### src/rtl/xfer_block_copy_seq_pkg.sv
// Shared definitions for the block-copy address sequencer.
// Latency: n/a (constants and types only).
// Backpressure: n/a.
package xfer_block_copy_seq_pkg;

   localparam int ADDR_W_DEF = 16;
   localparam int CNT_W_DEF  = 8;
   localparam int DATA_W     = 8;

   // Memory strobes, transfer-register load and the start/abort controls are all active low.
   localparam logic STROBE_ON  = 1'b0;
   localparam logic STROBE_OFF = 1'b1;

   typedef enum logic [1:0] {
      IDLE  = 2'd0,
      READ  = 2'd1,
      WRITE = 2'd2,
      WBACK = 2'd3
   } state_t;

endpackage

### src/rtl/xfer_block_copy_seq_if.sv
// Byte-wide memory bus with a single ready line used for wait states.
// Latency: n/a (signal bundle only).
// Backpressure: slave holds mem_ready low to stretch the current read or write cycle.
interface xfer_block_copy_seq_if #(
   parameter int ADDR_W = xfer_block_copy_seq_pkg::ADDR_W_DEF
);

   logic [ADDR_W-1:0]                         AddrOut;
   logic [xfer_block_copy_seq_pkg::DATA_W-1:0] DataOut;
   logic [xfer_block_copy_seq_pkg::DATA_W-1:0] DataIn;
   logic                                      mem_read_n;
   logic                                      mem_write_n;
   logic                                      mem_ready;

   modport master (
      output AddrOut,
      output DataOut,
      output mem_read_n,
      output mem_write_n,
      input  DataIn,
      input  mem_ready
   );

   modport slave (
      input  AddrOut,
      input  DataOut,
      input  mem_read_n,
      input  mem_write_n,
      output DataIn,
      output mem_ready
   );

endinterface

### src/rtl/xfer_block_copy_seq_ptr_step.sv
// Pointer stepper: ptr+1 when dir=0, ptr-1 when dir=1, wrapping modulo 2^ADDR_W.
// Latency: combinational.
// Backpressure: none.
module xfer_block_copy_seq_ptr_step #(
   parameter int ADDR_W = 16
) (
   input  logic [ADDR_W-1:0] ptr,
   input  logic              dir,
   output logic [ADDR_W-1:0] ptr_nxt
);

   // Plain modular add/subtract; wrap-around carries no flag.
   assign ptr_nxt = dir ? (ptr - ADDR_W'(1)) : (ptr + ADDR_W'(1));

endmodule

### src/rtl/xfer_block_copy_seq.sv
// Block-copy sequencer: reads src, writes dst, byte by byte, then writes the final src back to the transfer register.
// Latency: first read strobe one cycle after the start edge; N bytes at zero wait take 2N cycles plus one writeback cycle.
// Backpressure: mem_ready low stretches the current phase indefinitely; abort only takes effect once the current byte has been written.
module xfer_block_copy_seq #(
   parameter int ADDR_W = xfer_block_copy_seq_pkg::ADDR_W_DEF,
   parameter int CNT_W  = xfer_block_copy_seq_pkg::CNT_W_DEF
) (
   input  logic                         clk,
   input  logic                         rst_n,
   input  logic [ADDR_W-1:0]            XferRegIn,
   input  logic [ADDR_W-1:0]            AddrBusIn,
   input  logic [CNT_W-1:0]             MainBusIn,
   input  logic                         seq_start,
   input  logic                         seq_dir,
   input  logic                         seq_abort,
   xfer_block_copy_seq_if.master        mem,
   output logic [ADDR_W-1:0]            XferBusOut,
   output logic                         xfer_load_n,
   output logic                         busy,
   output logic                         done
);

   import xfer_block_copy_seq_pkg::*;

   state_t            state;
   logic [ADDR_W-1:0] src;
   logic [ADDR_W-1:0] dst;
   logic [ADDR_W-1:0] src_nxt;
   logic [ADDR_W-1:0] dst_nxt;
   logic [CNT_W-1:0]  cnt;
   logic              dir;
   logic              abort_pend;
   logic              start_req;
   logic              abort_now;
   logic              last_byte;

   xfer_block_copy_seq_ptr_step #(.ADDR_W(ADDR_W)) u_src_step (
      .ptr     (src),
      .dir     (dir),
      .ptr_nxt (src_nxt)
   );

   xfer_block_copy_seq_ptr_step #(.ADDR_W(ADDR_W)) u_dst_step (
      .ptr     (dst),
      .dir     (dir),
      .ptr_nxt (dst_nxt)
   );

   // An abort presented together with start suppresses the start.
   assign start_req = (seq_start == STROBE_ON) && (seq_abort != STROBE_ON);
   assign abort_now = (seq_abort == STROBE_ON);
   // A write that completes with an abort seen now or earlier ends the copy, as does the final byte.
   assign last_byte = (cnt == CNT_W'(1)) || abort_pend || abort_now;

   // Sequencer FSM; every output is a register updated alongside the state it belongs to.
   always_ff @(posedge clk or negedge rst_n) begin
      if (!rst_n) begin
         state           <= IDLE;
         src             <= '0;
         dst             <= '0;
         cnt             <= '0;
         dir             <= 1'b0;
         abort_pend      <= 1'b0;
         mem.AddrOut     <= '0;
         mem.DataOut     <= '0;
         mem.mem_read_n  <= STROBE_OFF;
         mem.mem_write_n <= STROBE_OFF;
         XferBusOut      <= '0;
         xfer_load_n     <= STROBE_OFF;
         busy            <= 1'b0;
         done            <= 1'b0;
      end else begin
         done <= 1'b0;
         case (state)
            IDLE: begin
               if (start_req) begin
                  src        <= XferRegIn;
                  dst        <= AddrBusIn;
                  cnt        <= MainBusIn;
                  dir        <= seq_dir;
                  abort_pend <= 1'b0;
                  busy       <= 1'b1;
                  if (MainBusIn == '0) begin
                     // Nothing to copy: hand the source pointer straight back.
                     state       <= WBACK;
                     XferBusOut  <= XferRegIn;
                     xfer_load_n <= STROBE_ON;
                  end else begin
                     state          <= READ;
                     mem.AddrOut    <= XferRegIn;
                     mem.mem_read_n <= STROBE_ON;
                  end
               end
            end
            READ: begin
               if (abort_now) abort_pend <= 1'b1;
               if (mem.mem_ready) begin
                  // DataOut doubles as the byte buffer between read and write.
                  mem.DataOut     <= mem.DataIn;
                  mem.AddrOut     <= dst;
                  mem.mem_read_n  <= STROBE_OFF;
                  mem.mem_write_n <= STROBE_ON;
                  state           <= WRITE;
               end
            end
            WRITE: begin
               if (abort_now) abort_pend <= 1'b1;
               if (mem.mem_ready) begin
                  src             <= src_nxt;
                  dst             <= dst_nxt;
                  cnt             <= cnt - CNT_W'(1);
                  mem.mem_write_n <= STROBE_OFF;
                  if (last_byte) begin
                     state       <= WBACK;
                     XferBusOut  <= src_nxt;
                     xfer_load_n <= STROBE_ON;
                  end else begin
                     state          <= READ;
                     mem.AddrOut    <= src_nxt;
                     mem.mem_read_n <= STROBE_ON;
                  end
               end
            end
            WBACK: begin
               xfer_load_n <= STROBE_OFF;
               abort_pend  <= 1'b0;
               busy        <= 1'b0;
               done        <= 1'b1;
               state       <= IDLE;
            end
            default: begin
               state <= IDLE;
            end
         endcase
      end
   end

endmodule
### src/flat_wrapper.sv
// flat-port wrapper written by rule: the top's interface ports become plain ports
module xfer_block_copy_seq_flat import xfer_block_copy_seq_pkg::*;
#(
   parameter int ADDR_W = xfer_block_copy_seq_pkg::ADDR_W_DEF,
   parameter int CNT_W  = xfer_block_copy_seq_pkg::CNT_W_DEF
)
  (clk, rst_n, XferRegIn, AddrBusIn, MainBusIn, seq_start, seq_dir, seq_abort, XferBusOut, xfer_load_n, busy, done, mem_AddrOut, mem_DataOut, mem_mem_read_n, mem_mem_write_n, mem_DataIn, mem_mem_ready);
  xfer_block_copy_seq_if #(.ADDR_W(ADDR_W)) mem_i ();
  input  logic clk;
  input  logic rst_n;
  input  logic [ADDR_W-1:0] XferRegIn;
  input  logic [ADDR_W-1:0] AddrBusIn;
  input  logic [CNT_W-1:0] MainBusIn;
  input  logic seq_start;
  input  logic seq_dir;
  input  logic seq_abort;
  output logic [ADDR_W-1:0] XferBusOut;
  output logic xfer_load_n;
  output logic busy;
  output logic done;
  output wire logic [$bits(mem_i.AddrOut)-1:0] mem_AddrOut;
  output wire logic [$bits(mem_i.DataOut)-1:0] mem_DataOut;
  output wire logic [$bits(mem_i.mem_read_n)-1:0] mem_mem_read_n;
  output wire logic [$bits(mem_i.mem_write_n)-1:0] mem_mem_write_n;
  input wire logic [$bits(mem_i.DataIn)-1:0] mem_DataIn;
  input wire logic [$bits(mem_i.mem_ready)-1:0] mem_mem_ready;
  assign mem_AddrOut = mem_i.AddrOut;
  assign mem_DataOut = mem_i.DataOut;
  assign mem_mem_read_n = mem_i.mem_read_n;
  assign mem_mem_write_n = mem_i.mem_write_n;
  assign mem_i.DataIn = mem_DataIn;
  assign mem_i.mem_ready = mem_mem_ready;
  xfer_block_copy_seq #(.ADDR_W(ADDR_W), .CNT_W(CNT_W)) u_core (.clk(clk), .rst_n(rst_n), .XferRegIn(XferRegIn), .AddrBusIn(AddrBusIn), .MainBusIn(MainBusIn), .seq_start(seq_start), .seq_dir(seq_dir), .seq_abort(seq_abort), .mem(mem_i), .XferBusOut(XferBusOut), .xfer_load_n(xfer_load_n), .busy(busy), .done(done));
endmodule
### config.mk
export PLATFORM = ihp-sg13g2
export DESIGN_NAME = xfer_block_copy_seq_flat
export DESIGN_NICKNAME = d
export VERILOG_FILES = /design/src/rtl/xfer_block_copy_seq_pkg.sv /design/src/rtl/xfer_block_copy_seq_if.sv /design/src/rtl/xfer_block_copy_seq_ptr_step.sv /design/src/rtl/xfer_block_copy_seq.sv /design/src/flat_wrapper.sv
export SDC_FILE = /design/constraint.sdc
export NUM_CORES = 1
export LEC_CHECK = 0
export ABC_AREA = 1
export ABC_CLOCK_PERIOD_IN_PS = 2600
export CORE_ASPECT_RATIO = 0.8
export CORE_UTILIZATION = 45
export DETAILED_ROUTE_END_ITERATION = 16
export DONT_BUFFER_PORTS = 1
export MAX_ROUTING_LAYER = Metal4
export PLACE_DENSITY = 0.58
export SKIP_LAST_GASP = 1
export SYNTH_ARGS = -nofsm -noshare
export SYNTH_HDL_FRONTEND = slang
export SYNTH_HIERARCHICAL = 1
export SYNTH_SLANG_ARGS = --single-unit
### constraint.sdc
create_clock -name clk -period 2.6 [get_ports clk]
set_input_delay 0.52 -clock clk [delete_from_list [all_inputs] [get_ports clk]]
set_output_delay 0.52 -clock clk [all_outputs]
set_load 0.01 [all_outputs]
==> results of run 1 <==
[cells in the final DEF (no fill, tap or decap), types with 10 or more instances in the layout]
master	count
a21o_1	17
a21oi_1	23
buf_1	50
buf_16	16
dfrbpq_1	89
inv_1	43
mux2_1	25
nand2_1	153
nand2_2	24
nand2b_1	29
nand3_1	36
nand4_1	33
nor2_1	59
nor2b_1	27
o21ai_1	58
xnor2_1	10
xor2_1	42
[layout make-up]
cell class              instances  area, µm²  area share [%]
clock buffers                  17        749            6.82
clock inverters                 7       38.1           0.347
inverters                      39        218            1.98
multi-input cells             543       5230            47.6
flip-flops and latches         89       4360            39.7
repair buffers                 53        396            3.60
[layer usage]
metal	up-vias	global-route usage [%]	wire length, µm
Metal5	-	-	0
Metal4	0	0.0778	249
Metal3	67	14.2	9990
Metal2	2108	18.0	10000
Metal1	2462	-	-
[worst min path at each step]
stage                                      from               endpoint  slack, ns  cells after the start
after floorplan           u_core/mem.mem_read_n  u_core/mem.mem_read_n       0.27                      2
after global placement    u_core/mem.mem_read_n  u_core/mem.mem_read_n       0.28                      2
after detailed placement  u_core/mem.mem_read_n  u_core/mem.mem_read_n       0.28                      2
after CTS                         mem_mem_ready        u_core/state[0]       0.29                      1
after global routing              mem_mem_ready        u_core/state[0]       0.25                      1
final                     u_core/mem.mem_read_n  u_core/mem.mem_read_n       0.29                      2
[flip-flops by register name (all words and copies together) (netlist names)]
register                flops
u_core/XferBusOut          16
u_core/dst                 16
u_core/mem.AddrOut         16
u_core/src                 16
u_core/cnt                  8
u_core/mem.DataOut          8
u_core/state                2
u_core/abort_pend           1
u_core/busy                 1
u_core/dir                  1
u_core/done                 1
u_core/mem.mem_read_n       1
u_core/mem.mem_write_n      1
u_core/xfer_load_n          1
[per-stage QoR]
step | setup slack [ns] | area, µm² | cells | hold slack [ns]
CTS | 0.422 | 11000 | 748 | 0.286
floorplan | 0.714 | 10400 | 715 | 0.266
finish | 0.408 | 11000 | 748 | 0.288
global placement | 0.525 | 10200 | 724 | 0.275
detailed placement | 0.444 | 10200 | 724 | 0.280
global route | 0.151 | 11000 | 748 | 0.247
[critical path: stages (launching register included)]
cell and delay, ns:
dfrbpq_1 0.26, buf_2 0.17, nand2_2 0.07, o21ai_1 0.09
nand2_2 0.08, nand2_2 0.05, nand3_1 0.08, nand2_1 0.08
nand3_1 0.10, nand2_2 0.06, nand3_1 0.07, nand2_1 0.06
nand3_1 0.07, nand2_1 0.07, nand3_1 0.08, nand2_1 0.07
nand3_1 0.09, nand2_1 0.05, nand2_1 0.05, nand2_1 0.04
nor2b_1 0.12, nor2_1 0.06, nand2_1 0.04, nand4_1 0.11
nand2_1 0.06
[cell families after synthesis]
group / after synthesis
xor gates and xnor gates: 52
DFF: 89
muxes: 25
buffers and inverters: 83
AOI/OAI and AO/OA: 99
and+or+nand+nor: 367
==> flow_summary.json, run 1 <==
{
  "outcome": "complete, but fails checks",
  "violations": "max-fanout violations",
  "min_path_type": "flip-flop to flip-flop",
  "die_y_um": 171,
  "tap_cells": 0,
  "yosys.cell_count.top_type": "nand2_1",
  "synth.ff_latch_count": 89,
  "rrSetupSlack_ns": 0.41,
  "synthSimpleGateAreaFrac_pct": 29.5,
  "dieArea_um2": 35000,
  "yosysWarnings": 6,
  "period_share_pct": 84.3,
  "drcViolationCount": 0,
  "reg2reg_to": "u_core/mem.AddrOut[15]",
  "synth_area_um2": 10400,
  "clockBufferDepth": 2,
  "reg2reg_from": "u_core/dir",
  "cts.sink_count": 89,
  "cts_setup_buffers": 0,
  "worstSetupStartpoint": "u_core/dir",
  "start_util_pct": 46.3,
  "cts_tree": "built",
  "die_w_um": 205,
  "synth_mux_area_share_pct": 4.37,
  "htreeDepth": 4,
  "cp-end-kind": "flip-flop",
  "fmax_ghz": 0.456,
  "drv_fanout": 1,
  "wl_um": 20200,
  "fp-row-count": 35,
  "cts_buffers": 17,
  "startpoint_type": "flip-flop",
  "place_congestion": 0.651,
  "grt_max_degree": 90,
  "setup-violations-final": 0,
  "max-cap-violations": 0,
  "crit_fanout": 8,
  "ys_seq_area_share_pct": 42.0,
  "postSynthAreaPerCell_um2": 14.5,
  "core_area_um2": 22400,
  "cp.required_ns": 2.77,
  "synth_top_area_cell": "dfrbpq_1",
  "antenna_found_initial": 0,
  "synth_cell_types": 24,
  "area_delta_synth_final_pct": 5.89,
  "antenna_left": 0,
  "diodes": 0,
  "finalSetupTns_ns": 0,
  "period_minus_slack_ns": 2.19,
  "critical_path_class": "flip-flop to flip-flop",
  "drv_slew": 0,
  "synth_comb_area_leader": "simple AND/OR/NAND/NOR gates",
  "worst_slew_pin_slew_ns": 0.383,
  "vias_per_cell": 6.20,
  "ios": 99,
  "first_pass_iters": 4,
  "slew_headroom_pct": 84.7,
  "fillers": 1266,
  "dr_total_vias": 4637,
  "gr-usage-all-layers_pct": 11.1,
  "clock_skew_ns": 0.0181,
  "cp-endpoint": "u_core/mem.AddrOut[15]",
  "synth_top_cell_area_share_pct": 42.0,
  "r2r_cells": 24,
  "synth_compound_area_share_pct": 9.26,
  "holdBufCountCts": 0,
  "path_clk_slew_ns": 0.03,
  "grt_pass1_vias": 4901,
  "synth_cells": 715,
  "drive_gt1_share_pct": 6.68,
  "detailed_place_hpwl_um": 16100,
  "wire_per_inst_um": 27.1,
  "drtIter0Drc": 222,
  "synth_xor_area_share_pct": 7.27,
  "io_buffers": 0,
  "grt-ovfl-total": 0,
  "synth_fp_nets": 769,
  "ys.flop_type": "dfrbpq_1",
  "nNetsFinal": 797,
  "insertion_delay_ns": 0.30,
  "arrival_ns": 2.36,
  "yosys-top-cells-count": "nand2_1 (153), dfrbpq_1 (89), nor2_1 (59)",
  "cts.repair.resized": 0,
  "hold_viol_final": 0,
  "synth.top_cells.by_area": "dfrbpq_1 (42%), nand2_1 (11%), xor2_1 (5.9%)",
  "final_util_pct": 49.0,
  "cts-root-buf": "buf_8",
  "grt_pass1_wl_um": 31700,
  "rsz0062_at_grt": "false"
}
Power of run 1 is left out: the tool's default activity adds up to more than one toggle a clock period on the data nets, which glitch-free logic cannot reach.
==> run 2: changes to the inputs <==
--- a/config.mk
+++ b/config.mk
@@ -6,13 +6,13 @@
 export NUM_CORES = 1
 export LEC_CHECK = 0
 export ABC_AREA = 1
-export ABC_CLOCK_PERIOD_IN_PS = 2600
+export ABC_CLOCK_PERIOD_IN_PS = 1950
 export CORE_ASPECT_RATIO = 0.8
 export CORE_UTILIZATION = 45
 export DETAILED_ROUTE_END_ITERATION = 16
 export DONT_BUFFER_PORTS = 1
 export MAX_ROUTING_LAYER = Metal4
-export PLACE_DENSITY = 0.58
+export PLACE_DENSITY = 0.61
 export SKIP_LAST_GASP = 1
 export SYNTH_ARGS = -nofsm -noshare
 export SYNTH_HDL_FRONTEND = slang
==> constraint.sdc (replaced) <==
create_clock -name clk -period 1.95 [get_ports clk]
set_input_delay 0.39 -clock clk [delete_from_list [all_inputs] [get_ports clk]]
set_output_delay 0.39 -clock clk [all_outputs]
set_load 0.01 [all_outputs]
==> run 2 against run 1 <==
  * The flow finishes with violations (max-fanout violations, negative setup slack)
  * Highest routed layer unchanged
  * Worst hold slack lost 0.092 ns
  * First-iteration DRC count grew 27%
  * Sequential share of layout area shrank 2.2 points
  * Wire length grew 7.1%
  * Maximum frequency grew 10%
  * Die area is the same
  * Critical path type unchanged
==> flow_summary.json, run 2 (synthesis gave the netlist of run 1 again) <==
{
  "outcome": "complete, but fails checks",
  "violations": "max-fanout violations, negative setup slack",
  "critical_path_class": "flip-flop to flip-flop",
  "startpoint_type": "flip-flop",
  "period_minus_slack_ns": 1.99,
  "die_y_um": 171,
  "grt_pass1_wl_um": 33800,
  "cts-root-buf": "buf_8",
  "clock_skew_ns": 0.00699,
  "antenna_left": 0,
  "fp-row-count": 35,
  "drcViolationCount": 0,
  "fmax_ghz": 0.502,
  "max-cap-violations": 0,
  "period_share_pct": 102,
  "setup-violations-final": 5,
  "worst_slew_pin_slew_ns": 0.307,
  "drtIter0Drc": 281,
  "drv_fanout": 1,
  "tap_cells": 0,
  "wl_um": 21700,
  "detailed_place_hpwl_um": 16400,
  "drive_gt1_share_pct": 9.90,
  "place_congestion": 0.654,
  "grt-ovfl-total": 0,
  "cp.required_ns": 2.13,
  "gr-usage-all-layers_pct": 11.7,
  "fin_ws_ns": -0.0409,
  "rsz0062_at_grt": "true",
  "htreeDepth": 4,
  "final_common_cell": "nand2_1",
  "cp_cell_sequence": "nor2_2 > o21ai_1 > nand2_2 > nand2_2 > nand3_1 > nand2_1 > nand3_1 > nand2_2 > nand3_1 > nand2_2 > nand3_1 > nand2_2 > nand3_1 > nand2_2 > nand3_1 > nand2_1 > nand2_1 > nand2_1 > nor2b_2 > a21o_1 > nand4_1 > nand2_1",
  "cp-end-kind": "flip-flop",
  "arrival_ns": 2.17,
  "drv_slew": 0,
  "final_cell_mix": "nand2_1 (141), buf_1 (114), dfrbpq_1 (88)",
  "grt_max_degree": 90,
  "core_area_um2": 22400,
  "grt_pass1_vias": 5106,
  "cp_num_buf_inv": 0,
  "first_pass_iters": 4,
  "wire_per_inst_um": 26.5,
  "multiInputGateArea_um2": 5320,
  "dieArea_um2": 35000,
  "timing.hold.ws_ns": 0.195,
  "finalSetupTns_ns": -0.0972,
  "insertion_delay_ns": 0.30,
  "die_w_um": 205,
  "io_buffers": 0,
  "slew_headroom_pct": 87.8,
  "clockBufferDepth": 2,
  "seq_area_um2": 4360,
  "ios": 99,
  "cts.sink_count": 89,
  "slowest_delay_ns": 0.23,
  "cp_slowest_cell": "dfrbpq_2",
  "area_delta_synth_final_pct": 12.1,
  "antenna_found_initial": 0,
  "cp_top_family": "simple AND/OR/NAND/NOR gates",
  "dr_total_vias": 5011,
  "crit_fanout": 5,
  "vias_per_cell": 6.13,
  "nNetsFinal": 867,
  "min_path_type": "input pin to async pin",
  "cts_tree": "built",
  "cts_buffers": 17,
  "fillers": 1272,
  "hold_viol_final": 0,
  "diodes": 0,
  "path_clk_slew_ns": 0.03,
  "start_util_pct": 46.3
}
run 2: through the flow:
| stage | cell area [µm²] | instances | util, % | worst slack [ns] |
|---|---|---|---|---|
| 6_report | 11600 | 818 | 51.9 | -0.0409 |
| 5_1_grt | 11600 | 818 | 51.9 | -0.209 |
| 4_1_cts | 11400 | 792 | 50.7 | -0.0123 |
| 3_5_place_dp | 10400 | 751 | 46.5 | -0.0685 |
| 3_3_place_gp | 10400 | 750 | 46.5 | 0.0284 |
| 2_1_floorplan | 10400 | 715 | - | 0.0642 |
run 2: path summary, 6_finish.rpt:
check	start	end	slack (ns)	cells past startpoint
max in group asynchronous	rst_n	u_core/dst[7]	1.70	0
hold reg to reg	u_core/mem.mem_write_n	u_core/mem.mem_write_n	0.30	2
min in group clk	mem_mem_ready	u_core/state[0]	0.20	1
hold / removal	rst_n	u_core/mem.DataOut[0]	0.20	0
setup reg to reg	u_core/dir	u_core/XferBusOut[15]	-0.04	22
setup / recovery	u_core/dir	u_core/XferBusOut[15]	-0.04	22
run 2: what timing repair did:
item / CTS / global route
hold buffers: 0 / 0
pin swaps: 2 / 22
setup endpoints to repair: 8 / 21
resized for setup: 8 / 21
setup buffers: 17 / 32
run 2: worst reg2reg max path, delay by kind of cell, from the launching register on:
family	cells	stage delay [ns]
DFF	1	0.23
AOI/OAI and AO/OA	2	0.23
and+or+nand+nor	20	1.41
run 2: final cells by class:
| cell class | instances | area share (%) |
|---|---|---|
| Timing Repair Buffer | 123 | 8.18 |
| Inverter | 39 | 1.87 |
| Sequential cell | 89 | 37.5 |
| Clock buffer | 17 | 6.44 |
| Multi-Input combinational cell | 543 | 45.7 |
| Clock inverter | 7 | 0.327 |
run 2: routing by layer:
| layer | wire (µm) | GRT usage [%] | part of all wire, % | vias up |
|---|---|---|---|---|
| Metal1 | - | - | - | 2597 |
| Metal4 | 499 | 0.0778 | 2.3 | 0 |
| Metal3 | 10100 | 14.2 | 47 | 98 |
| Metal5 | 0 | - | 0 | - |
| Metal2 | 11100 | 20.2 | 51 | 2316 |
Power of run 2 is left out for the same reason.
==> run 3: changes to the inputs <==
--- a/config.mk
+++ b/config.mk
@@ -11,8 +11,8 @@
 export CORE_UTILIZATION = 45
 export DETAILED_ROUTE_END_ITERATION = 16
 export DONT_BUFFER_PORTS = 1
-export MAX_ROUTING_LAYER = Metal4
 export PLACE_DENSITY = 0.61
+export SETUP_SLACK_MARGIN = 0.4
 export SKIP_LAST_GASP = 1
 export SYNTH_ARGS = -nofsm -noshare
 export SYNTH_HDL_FRONTEND = slang
==> run 3 against run 2 <==
  * The flow still finishes with violations (max-fanout violations, negative setup slack)
  * Register-to-register slack is essentially flat
  * Design area grew 0.83%
  * Count of clock-buffer cells in the layout is the same
==> flow_summary.json, run 3 (synthesis gave the netlist of run 1 again) <==
{
  "diodes": 0,
  "antenna_found_initial": 0,
  "dieArea_um2": 35000,
  "reg2reg_from": "u_core/dir",
  "cts.sink_count": 89,
  "start_util_pct": 46.3,
  "max-cap-violations": 0,
  "grt_max_degree": 90,
  "wire_per_inst_um": 26.5,
  "place_congestion": 0.527,
  "drcViolationCount": 0,
  "drv_fanout": 1,
  "first_pass_iters": 6,
  "min-delay-start": "mem_mem_ready",
  "clock_skew_ns": 0.00481,
  "tap_cells": 0,
  "fin_ws_ns": -0.0552,
  "antenna_left": 0,
  "fillers": 1280,
  "hold_viol_final": 0,
  "drtIter0Drc": 396,
  "drv_slew": 0,
  "worst_slew_pin_slew_ns": 0.272,
  "finalSetupTns_ns": -0.190,
  "grt_pass1_wl_um": 33200,
  "arrival_ns": 2.18,
  "place_inst": 745,
  "cp-end-kind": "flip-flop",
  "period_share_pct": 103,
  "htreeDepth": 4,
  "slew_headroom_pct": 89.2,
  "final_common_cell": "nand2_1",
  "cts_buffers": 17,
  "reg2reg_to": "u_core/src[15]",
  "outcome": "complete, but fails checks",
  "hold_end": "u_core/state[0]",
  "rrSetupSlack_ns": -0.06,
  "io_buffers": 0,
  "hold_depth": 1,
  "cp.required_ns": 2.13,
  "fmax_ghz": 0.499,
  "period_minus_slack_ns": 2.01,
  "clockBufferDepth": 2,
  "fp-row-count": 35,
  "r2r_cells": 21,
  "final_cells": 818,
  "cts_tree": "built",
  "final_cell_mix": "nand2_1 (133), buf_1 (105), dfrbpq_1 (87)",
  "grt_pass1_vias": 4897,
  "violations": "max-fanout violations, negative setup slack",
  "gr-usage-all-layers_pct": 8.39,
  "crit_fanout": 4,
  "path_clk_slew_ns": 0.03,
  "core_area_um2": 22400,
  "seq_area_um2": 4360,
  "vias_per_cell": 6.10,
  "startpoint_type": "flip-flop",
  "dr_total_vias": 4990,
  "detailed_place_hpwl_um": 16300,
  "die_y_um": 171,
  "nNetsFinal": 867,
  "wl_um": 21700,
  "grt-ovfl-total": 0,
  "setup-violations-final": 7,
  "die_w_um": 205,
  "insertion_delay_ns": 0.30,
  "critical_path_class": "flip-flop to flip-flop",
  "min_path_type": "input pin to flip-flop",
  "rsz0062_at_grt": "true",
  "drive_gt1_share_pct": 13.1,
  "multiInputGateArea_um2": 5370,
  "cts-root-buf": "buf_8",
  "ios": 99,
  "area_delta_synth_final_pct": 13.1
}
==> run 3: cell types whose count changed in the layout (fill, tap and decap cells not counted), moves of 3 or more <==
cell	change
nor2b_2	+3
nor2_1	-4
buf_1	-9
nand2_2	+8
buf_2	+6
nor2b_1	-3
nor2_2	+4
nand2_1	-8
==> run 3: worst max-delay path: stages (launching register included) <==
cell and delay (ns):
dfrbpq_2 0.22, nor2_2 0.05, o21ai_1 0.15, nand2_2 0.09, nand2_2 0.05, nand3_1 0.09
nand2_2 0.05, nand3_1 0.10, nand2_2 0.06, nand3_1 0.10, nand2_2 0.06, nand3_1 0.09
nand2_2 0.05, nand3_1 0.08, nand2_2 0.05, nand3_1 0.09, buf_1 0.09, nand3_1 0.04
nand2_1 0.05, nor2b_2 0.09, a21o_1 0.12, mux2_1 0.11
==> run 3: per-layer routing <==
metal,global-route usage [%],vias up,wire [µm]
Metal1,-,2598,-
Metal2,20.2,2271,10900
Metal4,0.324,0,713
Metal3,13.8,121,10100
Metal5,0,-,0
==> run 3: final cells by class <==
class	instances	share of cell area, %
clock buffer	17	6.38
clock inverter	7	0.325
inverter	39	1.85
multi-input combinational	543	45.8
sequential	89	37.2
timing repair buffer	123	8.47
==> run 3: what timing repair did <==
action | 4_1_cts | 5_1_grt
resized for setup | 21 | 28
hold buffers | 0 | 0
pin swaps | 19 | 33
setup endpoints to repair | 40 | 54
setup buffers | 20 | 29
==> run 3: how the worst max path moves through the flow <==
stage | start | endpoint
after floorplan | u_core/dir | u_core/mem.AddrOut[14]
after global placement | u_core/dir | u_core/XferBusOut[15]
after detailed placement | u_core/dir | u_core/XferBusOut[15]
after CTS | u_core/dir | u_core/src[15]
after global routing | u_core/dir | u_core/XferBusOut[15]
final | u_core/dir | u_core/src[15]
==> run 3: through the flow <==
| step | setup WS, ns | area (µm²) | hold WS (ns) | util (%) |
|---|---|---|---|---|
| floorplan | 0.140 | 10400 | 0.266 | - |
| global placement | 0.0697 | 10400 | 0.275 | 46.4 |
| detailed placement | -0.0189 | 10400 | 0.281 | 46.4 |
| CTS | 0.0544 | 11400 | 0.165 | 50.9 |
| global route | -0.229 | 11700 | 0.163 | 52.4 |
| finish | -0.0552 | 11700 | 0.175 | 52.4 |
Power of run 3 is left out for the same reason.
